### src/rtl/tug_pkg.sv
// Shared types and helpers for the tug-of-war match controller.
// Holds the controller state encoding, side constants and centre derivation.
package tug_pkg;

  typedef enum logic [2:0] {
    IDLE      = 3'b000,
    ARMED     = 3'b001,
    LIVE      = 3'b010,
    WON       = 3'b011,
    MATCH_END = 3'b100
  } state_t;

  localparam logic LEFT  = 1'b0;
  localparam logic RIGHT = 1'b1;

  function automatic int tug_ctr(input int npos);
    return (npos - 1) / 2;
  endfunction

endpackage

### src/rtl/tug_match_ctrl_push_arb.sv
// Combinational push arbitration: turns the two player pushes plus the current
// phase into rope move strobes, applying the false-start penalty clamp.
module push_arb #(
  parameter int NPOS  = 9,
  parameter int POS_W = 4
) (
  input  logic             i_push_l,
  input  logic             i_push_r,
  input  logic             i_armed,
  input  logic             i_live,
  input  logic [POS_W-1:0] i_pos,
  output logic             o_move_dec,
  output logic             o_move_inc
);

  localparam logic [POS_W-1:0] P_LO = POS_W'(1);
  localparam logic [POS_W-1:0] P_HI = POS_W'(NPOS - 2);

  logic w_lone_l;
  logic w_lone_r;

  assign w_lone_l = i_push_l & ~i_push_r;
  assign w_lone_r = i_push_r & ~i_push_l;

  always_comb begin
    o_move_dec = 1'b0;
    o_move_inc = 1'b0;
    if (i_live) begin
      o_move_dec = w_lone_l;
      o_move_inc = w_lone_r;
    end else if (i_armed) begin
      // A false start pushes the rope away from the pusher's goal, never onto a goal.
      o_move_inc = w_lone_l && (i_pos < P_HI);
      o_move_dec = w_lone_r && (i_pos > P_LO);
    end
  end

endmodule

### src/rtl/tug_match_ctrl.sv
// Match-level tug-of-war controller: rope position, round wins, false-start
// penalties, per-player scores and best-of-N match termination.
module tug_match_ctrl
  import tug_pkg::*;
#(
  parameter int NPOS       = 9,
  parameter int POS_W      = 4,
  parameter int WIN_ROUNDS = 3,
  parameter int SCORE_W    = 2
) (
  input  logic               clk,
  input  logic               rst_n,
  input  logic               push_l,
  input  logic               push_r,
  input  logic               clear,
  input  logic               live,
  output logic [POS_W-1:0]   pos,
  output logic               winrnd,
  output logic               round_winner,
  output logic [SCORE_W-1:0] score_l,
  output logic [SCORE_W-1:0] score_r,
  output logic               match_over,
  output logic               match_winner
);

  localparam logic [POS_W-1:0]   P_CTR  = POS_W'(tug_ctr(NPOS));
  localparam logic [POS_W-1:0]   P_ONE  = POS_W'(1);
  localparam logic [POS_W-1:0]   P_PRE  = POS_W'(NPOS - 2);
  localparam logic [SCORE_W-1:0] S_WIN  = SCORE_W'(WIN_ROUNDS);
  localparam logic [SCORE_W-1:0] S_ONE  = SCORE_W'(1);

  state_t               r_state;
  state_t               w_state_nxt;
  logic [POS_W-1:0]     r_pos;
  logic [POS_W-1:0]     w_pos_nxt;
  logic [POS_W-1:0]     w_pos_mv;
  logic                 r_winrnd;
  logic                 w_winrnd_nxt;
  logic                 r_round_winner;
  logic                 w_round_winner_nxt;
  logic [SCORE_W-1:0]   r_score_l;
  logic [SCORE_W-1:0]   r_score_r;
  logic [SCORE_W-1:0]   w_score_l_nxt;
  logic [SCORE_W-1:0]   w_score_r_nxt;
  logic                 r_match_over;
  logic                 w_match_over_nxt;
  logic                 r_match_winner;
  logic                 w_match_winner_nxt;
  logic                 w_move_dec;
  logic                 w_move_inc;
  logic                 w_win_l;
  logic                 w_win_r;
  logic                 w_win;
  logic [SCORE_W-1:0]   w_won_score;
  logic                 w_match_pt;

  push_arb #(
    .NPOS  (NPOS),
    .POS_W (POS_W)
  ) u_push_arb (
    .i_push_l   (push_l),
    .i_push_r   (push_r),
    .i_armed    (r_state == ARMED),
    .i_live     (r_state == LIVE),
    .i_pos      (r_pos),
    .o_move_dec (w_move_dec),
    .o_move_inc (w_move_inc)
  );

  always_comb begin
    w_pos_mv = r_pos;
    if (w_move_inc) begin
      w_pos_mv = r_pos + P_ONE;
    end else if (w_move_dec) begin
      w_pos_mv = r_pos - P_ONE;
    end
  end

  // Only a live push can land on a goal; the armed clamp keeps penalties off them.
  assign w_win_l     = (r_state == LIVE) && w_move_dec && (r_pos == P_ONE);
  assign w_win_r     = (r_state == LIVE) && w_move_inc && (r_pos == P_PRE);
  assign w_win       = w_win_l | w_win_r;
  assign w_won_score = (r_round_winner == RIGHT) ? r_score_r : r_score_l;
  assign w_match_pt  = (w_won_score == S_WIN);

  always_ff @(posedge clk or negedge rst_n) begin
    if (!rst_n) begin
      r_state <= IDLE;
    end else begin
      r_state <= w_state_nxt;
    end
  end

  always_comb begin
    w_state_nxt = r_state;
    case (r_state)
      IDLE: begin
        if (!clear) begin
          w_state_nxt = live ? LIVE : ARMED;
        end
      end
      ARMED: begin
        if (clear) begin
          w_state_nxt = IDLE;
        end else if (live) begin
          w_state_nxt = LIVE;
        end
      end
      LIVE: begin
        if (w_win) begin
          w_state_nxt = WON;
        end else if (clear) begin
          w_state_nxt = IDLE;
        end
      end
      WON: begin
        if (w_match_pt) begin
          w_state_nxt = MATCH_END;
        end else if (clear) begin
          w_state_nxt = IDLE;
        end
      end
      MATCH_END: w_state_nxt = MATCH_END;
      default:   w_state_nxt = IDLE;
    endcase
  end

  always_comb begin
    w_pos_nxt          = r_pos;
    w_winrnd_nxt       = 1'b0;
    w_round_winner_nxt = r_round_winner;
    w_score_l_nxt      = r_score_l;
    w_score_r_nxt      = r_score_r;
    w_match_over_nxt   = r_match_over;
    w_match_winner_nxt = r_match_winner;
    case (r_state)
      IDLE: w_pos_nxt = P_CTR;
      ARMED, LIVE: begin
        w_pos_nxt = (w_state_nxt == IDLE) ? P_CTR : w_pos_mv;
        if (w_win) begin
          w_winrnd_nxt       = 1'b1;
          w_round_winner_nxt = w_win_r ? RIGHT : LEFT;
          if (w_win_r) begin
            w_score_r_nxt = r_score_r + S_ONE;
          end else begin
            w_score_l_nxt = r_score_l + S_ONE;
          end
        end
      end
      WON: begin
        if (w_state_nxt == MATCH_END) begin
          w_match_over_nxt   = 1'b1;
          w_match_winner_nxt = r_round_winner;
        end else if (w_state_nxt == IDLE) begin
          w_pos_nxt = P_CTR;
        end
      end
      default: ;
    endcase
  end

  always_ff @(posedge clk or negedge rst_n) begin
    if (!rst_n) begin
      r_pos          <= P_CTR;
      r_winrnd       <= 1'b0;
      r_round_winner <= LEFT;
      r_score_l      <= '0;
      r_score_r      <= '0;
      r_match_over   <= 1'b0;
      r_match_winner <= LEFT;
    end else begin
      r_pos          <= w_pos_nxt;
      r_winrnd       <= w_winrnd_nxt;
      r_round_winner <= w_round_winner_nxt;
      r_score_l      <= w_score_l_nxt;
      r_score_r      <= w_score_r_nxt;
      r_match_over   <= w_match_over_nxt;
      r_match_winner <= w_match_winner_nxt;
    end
  end

  assign pos          = r_pos;
  assign winrnd       = r_winrnd;
  assign round_winner = r_round_winner;
  assign score_l      = r_score_l;
  assign score_r      = r_score_r;
  assign match_over   = r_match_over;
  assign match_winner = r_match_winner;

endmodule

### config.mk
export PLATFORM = asap7
export DESIGN_NAME = tug_match_ctrl
export DESIGN_NICKNAME = d
export VERILOG_FILES = /design/src/rtl/tug_pkg.sv /design/src/rtl/tug_match_ctrl_push_arb.sv /design/src/rtl/tug_match_ctrl.sv
export SDC_FILE = /design/constraint.sdc
export NUM_CORES = 1
export LEC_CHECK = 0
export BUFFER_PORTS_ARGS = -buffer_cell BUFx2_ASAP7_75t_R
export CORE_MARGIN = 1
export CORE_UTILIZATION = 30
export CORNER = WC
export CTS_CLUSTER_DIAMETER = 40
export DETAILED_ROUTE_END_ITERATION = 10
export HOLD_SLACK_MARGIN = 6.0
export SETUP_SLACK_MARGIN = 10.0
export SLEW_MARGIN = 20
export SYNTH_ARGS = -nofsm -noshare
export SYNTH_HDL_FRONTEND = slang
export SYNTH_SLANG_ARGS = --single-unit
### constraint.sdc
# times in ps, capacitances in fF
create_clock -name clk -period 420 [get_ports clk]
set_input_delay 0 -clock clk [delete_from_list [all_inputs] [get_ports clk]]
set_output_delay 0 -clock clk [all_outputs]
set_load 2 [all_outputs]
# [Word level (Yosys, flattened, before mapping)]
# Cells that the tools add are included.
[totals] word_cells=68 reg_bits=15 in_bits=6 out_inout_bits=12
[op_classes] magnitude_cmp=2 eq_ne=11 add_sub_neg=4 n_reduce_logical=15 n_bitwise=6 muxes=22
[ops] op="$mux W4" count=5
[ops] op="$mux W3" count=6
[ops] op="$pmux W3 S5" count=1
[ops] op="$pmux W4 S3" count=1
[ops] op="$mux W1" count=7
[ops] op="$eq A3 B2 Y1 const B" count=2
[ops] op="$eq A3 B3 Y1 const B" count=2
[ops] op="$logic_and A1 B1 Y1" count=6
[ops] op="$logic_not A3 Y1" count=2
[ops] op="$reduce_and A3 Y1" count=2
[ops] op="$add A2 B1 Y2 const B" count=2
[ops] op="$add A4 B1 Y4 const B" count=1
[ops] op="$eq A4 B1 Y1 const B" count=1
[ops] op="$eq A4 B3 Y1 const B" count=1
[ops] op="$gt A4 B1 Y1 const B" count=1
[ops] op="$lt A4 B3 Y1 const B" count=1
[ops] op="$mux W2" count=2
[ops] op="$ne A2 B2 Y1 const B" count=2
[ops] op="$ne A4 B4 Y1 const B" count=1
[ops] op="$reduce_and A2 Y1" count=2
[ops] op="$reduce_and A4 Y1" count=1
[ops] op="$sub A4 B1 Y4 const B" count=1
[ops] op="$eq A3 B1 Y1 const B" count=1
[ops] op="$not A1 Y1" count=3
[ops] op="5 further kinds" count=6

# [Depth between registers and ports, before layout]
[logic_depth] depth_word=14 mapped_depth=8 ltp_nobuf=6

# [Cells and area by module]
# Synthesis repeated with hierarchy kept, for this count alone.
[hier_totals] hier_cells=117 area_unflattened_um2=14.886
[modules_own_cells] mod="tug_match_ctrl" area_each_um2=13.851 cells_each=104 n_inst=1 seq_area_each_um2=5.686
[modules_own_cells] mod="push_arb" area_each_um2=1.035 cells_each=13 n_inst=1 seq_area_each_um2=0.000

# [Worst setup path after synthesis]
# No wires, ideal clock.
[synth_path] path_kind="flip-flop to flip-flop" startpoint="register r_state[2]" endpoint="register r_pos[3] (netlist: pos[3])" t_arrival_ps=392.9 n_path_buf=1 t_required_ps=384.4 slack_ps=-8.4 stages_incl_launch_ff=8 cell_sequence="DFFASRHQNx1 -> BUFx6f -> INVx1 -> OR5x1 -> OA211x2 -> NAND2x2 -> AND5x1 -> AO221x2"
[synth_between] elab_chain_cells=11 elab_cells_between_ends=32 classes_between="eq/ne (8); mux (14); bitwise (1); reduce/logical (9)"
[synth_rtl] item="from (decl)" line="tug_match_ctrl.sv:32" source="state_t r_state;"
[synth_rtl] item="from (signal assigned)" line="tug_match_ctrl.sv:90" source="r_state <= w_state_nxt;"
[synth_rtl] item="$eq A3 B1 Y1" line="tug_match_ctrl.sv:63, tug_match_ctrl.sv:96, tug_match_ctrl.sv:136"
[synth_rtl] item="$mux W1" line="tug_match_ctrl_push_arb.sv:31" source="end else if (i_armed) begin"
[synth_rtl] item="$mux W1" line="tug_match_ctrl_push_arb.sv:28" source="if (i_live) begin"
[synth_rtl] item="$logic_and A1 B1 Y1 (on tied branches) (2 in a row)" line="tug_match_ctrl.sv:80, tug_match_ctrl.sv:81"
[synth_rtl] item="$or A1 B1 Y1" line="tug_match_ctrl.sv:82" source="assign w_win = w_win_l | w_win_r;"
[synth_rtl] item="$mux W3" line="tug_match_ctrl.sv:110" source="if (w_win) begin"
[synth_rtl] item="$pmux W3 S5" line="tug_match_ctrl.sv:96" source="case (r_state)"
[synth_rtl] item="$eq A3 B3 Y1 / $logic_not A3 Y1 (equally long branches)" line="tug_match_ctrl.sv:151, tug_match_ctrl.sv:139, tug_match_ctrl.sv:154"
[synth_rtl] item="$ne A2 B2 Y1 (no line) (tied with other cells)"
[synth_rtl] item="$reduce_and A4 Y1 (no line) / $pmux W4 S3 (equally long branches)"
[synth_rtl] item="to (signal assigned)" line="tug_match_ctrl.sv:172" source="r_pos <= w_pos_nxt;"
[synth_rtl] item="to (decl)" line="tug_match_ctrl.sv:34" source="logic [POS_W-1:0] r_pos;"
# Several ways; a longest one is shown, not always the timed one.
# A chain may end at the register's enable or synchronous reset.

# [Final worst setup path]
[layout_path] startpoint="register r_state[0]" endpoint="register r_pos[1] (netlist: pos[1])"
# The elaborated chain is that of the path after synthesis.

==> summary.txt <==
Multi-input gate area: 8.06 µm²
Routability Congestion: 0.518
Cell mode on critical path: NAND2x2
Worst Clk Skew: 5.87 ps
Clk slew on worst S/H paths: 42 ps
CTS tree: done
Global-route wire length before repair: 548 µm
Core Area: 50.4 µm²
Worst VDD drop: 0.661 mV
H-tree Lvls: 1
CP max stage delay: 96 ps
Skew-Pair Late Insertion Delay: 64 ps
Crit Path Max Fanout: 6
First-pass DRT Iterations: 2
Critical Path RT: 456 ps
Endpoints failing hold: 0
Net switching fraction of the power: 35.8%
Share of cells above drive strength 1: 45.1%
Sequential share of the synthesized area: 36.1%
Seq pwr share: 38.8%
Internal cell power: 0.0460 mW
Num CTS Buffers: 3
Final cell count without fillers: 225
Largest cells by area after synthesis: DFFASRHQNx1, INVx1, AND3x1
Hold WC Path Type: in2async
Clock root buffer: BUFx2
Power Density: 3440 nW/µm²
Syn_area_per_cell: 0.134 µm²
Netlist cell types: 33
XOR/XNOR share of the synthesized area: 4.07%
Delay-heaviest family, CP: simple AND/OR/NAND/NOR gates
Die ar.: 85.5 µm²
WP data arrival: 460 ps
Post-DP HPWL: 262 µm
Cell Area, Synth: 15.8 µm²
Fillers: 249
Sink Count: 15
Worst Path Buf+Inv: 1
Largest net degree at the start of global routing: 16
Status: finished with violations
Rel. slew slack: 67.5%
Io pins: 18
Die Wd: 9.25 µm
ANT cells: 0
WHS: 4.61 ps
Critical Path Start Type: flop
Crit path cell chain: BUFx3, NAND2x2, OR4x1, OA211x2, NAND2x2, AND5x1, AO221x2
# setup viols final: 2
Number of DRC markers in iteration 0: 68
Fraction of the mapped netlist area in simple logic gates: 26.8%
Cells after Synth: 118
Input/output buffers: 17
Area share of the largest cell type after synthesis: 36.1%
Rows: 26
Final setup margin: -3.48 ps
Clock power frac: 24.7%
Storage element area: 5.69 µm²
Failing checks: setup timing
Worst setup EP type: flop
Die Span Y: 9.25 µm
Vias in the first global route: 1231
Clock Path Buffers: 2
#FFs+latches synth: 15
YS warnings: 1
Logic pwr share: 36.6%
Layout Nets: 180
Area growth syn-to-layout: 32.5%
Adder-cell area share of the yosys netlist: 0%
Grt ovf: 0
Compound-Gate Fraction of Synth Area: 18.8%
Final Cycle Share: 101%
Minimum clock period after layout: 423 ps
Vias per cell: 5.91
LEAKAGE: 242 nW
Most area-hungry cell type in the Yosys netlist: DFFASRHQNx1
Placed insts: 210
Max-slew violation count: 0
DRC violations left: 0
Net Sw Power: 0.0257 mW
Final TNS setup: -5.64 ps
Unrepaired setup endpoints after global routing: yes
DR vias: 1330
Main combinational cell family by area after synthesis: simple AND/OR/NAND/NOR gates
Starting Density: 31.3%
Worst setup path class: reg2reg
Fmax: 2.36 GHz
Antenna Nets Post-Route: 0
Max cap viols: 0
Total Routed Length: 336 µm
Crit-path slowest cell: DFFASRHQNx1
Least-Margin Pin Slew: 104 ps
Gr usage total: 4.89%
Drt wl/cell: 1.49 µm
## per-layer routing
metal | up-vias | routed length [µm] | global-route usage, %
M7 | - | 0 | 0
M6 | 0 | 0 | 0
M5 | 0 | 9 | 1.73
M4 | 10 | 39 | 1.27
M3 | 99 | 165 | 9.64
M2 | 713 | 123 | 11.2
M1 | 508 | - | -
## layout make-up
cell class                      count  area share, %
Tap cell                           52           7.26
Clock buffer                        4           1.40
Tie cell                           15           3.14
Sequential cell                    15           27.2
Multi-Input combinational cell     72           38.6
Timing Repair Buffer               44           16.7
Inverter                           23           5.66
## tightest hold or removal path: stages
cell and delay (ps):
BUFx2 19, BUFx2 23, BUFx2 23, BUFx2 58
## through the flow
step	area [µm²]	setup WS [ps]	power, mW	util, %
CTS	20.9	-1.45	0.0722	41.4
global route	20.9	-12.7	0.0747	41.4
global placement	19.5	-6.56	0.0523	38.7
detailed placement	19.5	-7.99	0.0526	38.7
finish	20.9	-3.48	0.0719	41.4
floorplan	16.5	3.31	0.0465	-
## cell families (layout without fill, tap and decap cells)
family | after synthesis | count (layout)
AOI/OAI and AO/OA | 24 | 24
xor gates and xnor gates | 4 | 4
buffers and inverters | 30 | 71
DFF | 15 | 15
other | 1 | 15
and+or+nand+nor | 44 | 44
## state kept, by name, summed over array words and instances, names as in the netlist
register and count:
pos 4, r_state 3, match_over 1, match_winner 1, score_r 2, score_l 2, round_winner 1, winrnd 1
## synthesized netlist by cell type
cell	count
AND2x2	3
OR5x1	2
BUFx12f	1
NOR2x2	1
AND4x1	1
AOI22x1	1
OR4x1	3
OA211x2	4
AND5x1	4
AO32x1	4
OA21x2	2
AO22x1	1
INVx8	1
TIEHIx1	1
INVx2	1
BUFx4f	2
AO33x2	1
OR2x2	5
INVx1	21
NAND2x2	1
AND3x1	9
AO221x2	2
AND4x2	1
DFFASRHQNx1	15
BUFx6f	4
AOI21x1	4
AOI221x1	1
NAND2x1	4
XNOR2x2	4
AO221x1	1
NOR2x1	5
OR3x1	5
AO21x1	3
## cell usage in the layout, fill, tap and decap left out, types with 3 or more instances in the layout
cell         instances
OR3x1                5
INVx1               19
OR4x1                3
AO21x1               3
DFFASRHQNx1         15
OR2x2                5
AND3x1               9
AND5x1               3
BUFx3                4
TIEHIx1             15
AO32x1               4
XNOR2x2              4
NOR2x1               5
NAND2x1              3
AOI21x1              4
OA211x2              4
AND2x2               3
BUFx6f               3
BUFx2               41
## power groups by stage
stage	clock [mW]	sequential [mW]	combinational, mW
6_report	0.0178	0.0279	0.0263
5_1_grt	0.0190	0.0280	0.0276
4_1_cts	0.0182	0.0279	0.0261
3_5_place_dp	0	0.0289	0.0237
3_3_place_gp	0	0.0289	0.0234
2_1_floorplan	0	0.0281	0.0184
## path summary, 6_finish.rpt
kind,from,end,slack [ps],cells after the start
max,r_state[0],pos[1],-3,7
min,rst_n,score_r[1],5,4
max reg2reg,r_state[0],pos[1],-3,7
min reg2reg,match_over,match_over,81,1
max in group asynchronous,rst_n,pos[2],350,4
min in group clk,live,r_state[0],33,5
## repair_timing
item	CTS	global route
hold endpoints to repair	16	0
setup endpoints to repair	6	5
hold buffers	6	0
setup buffers	5	0
pin swaps	10	0
resized for setup	2	0
(Power assumes the default switching activity.)
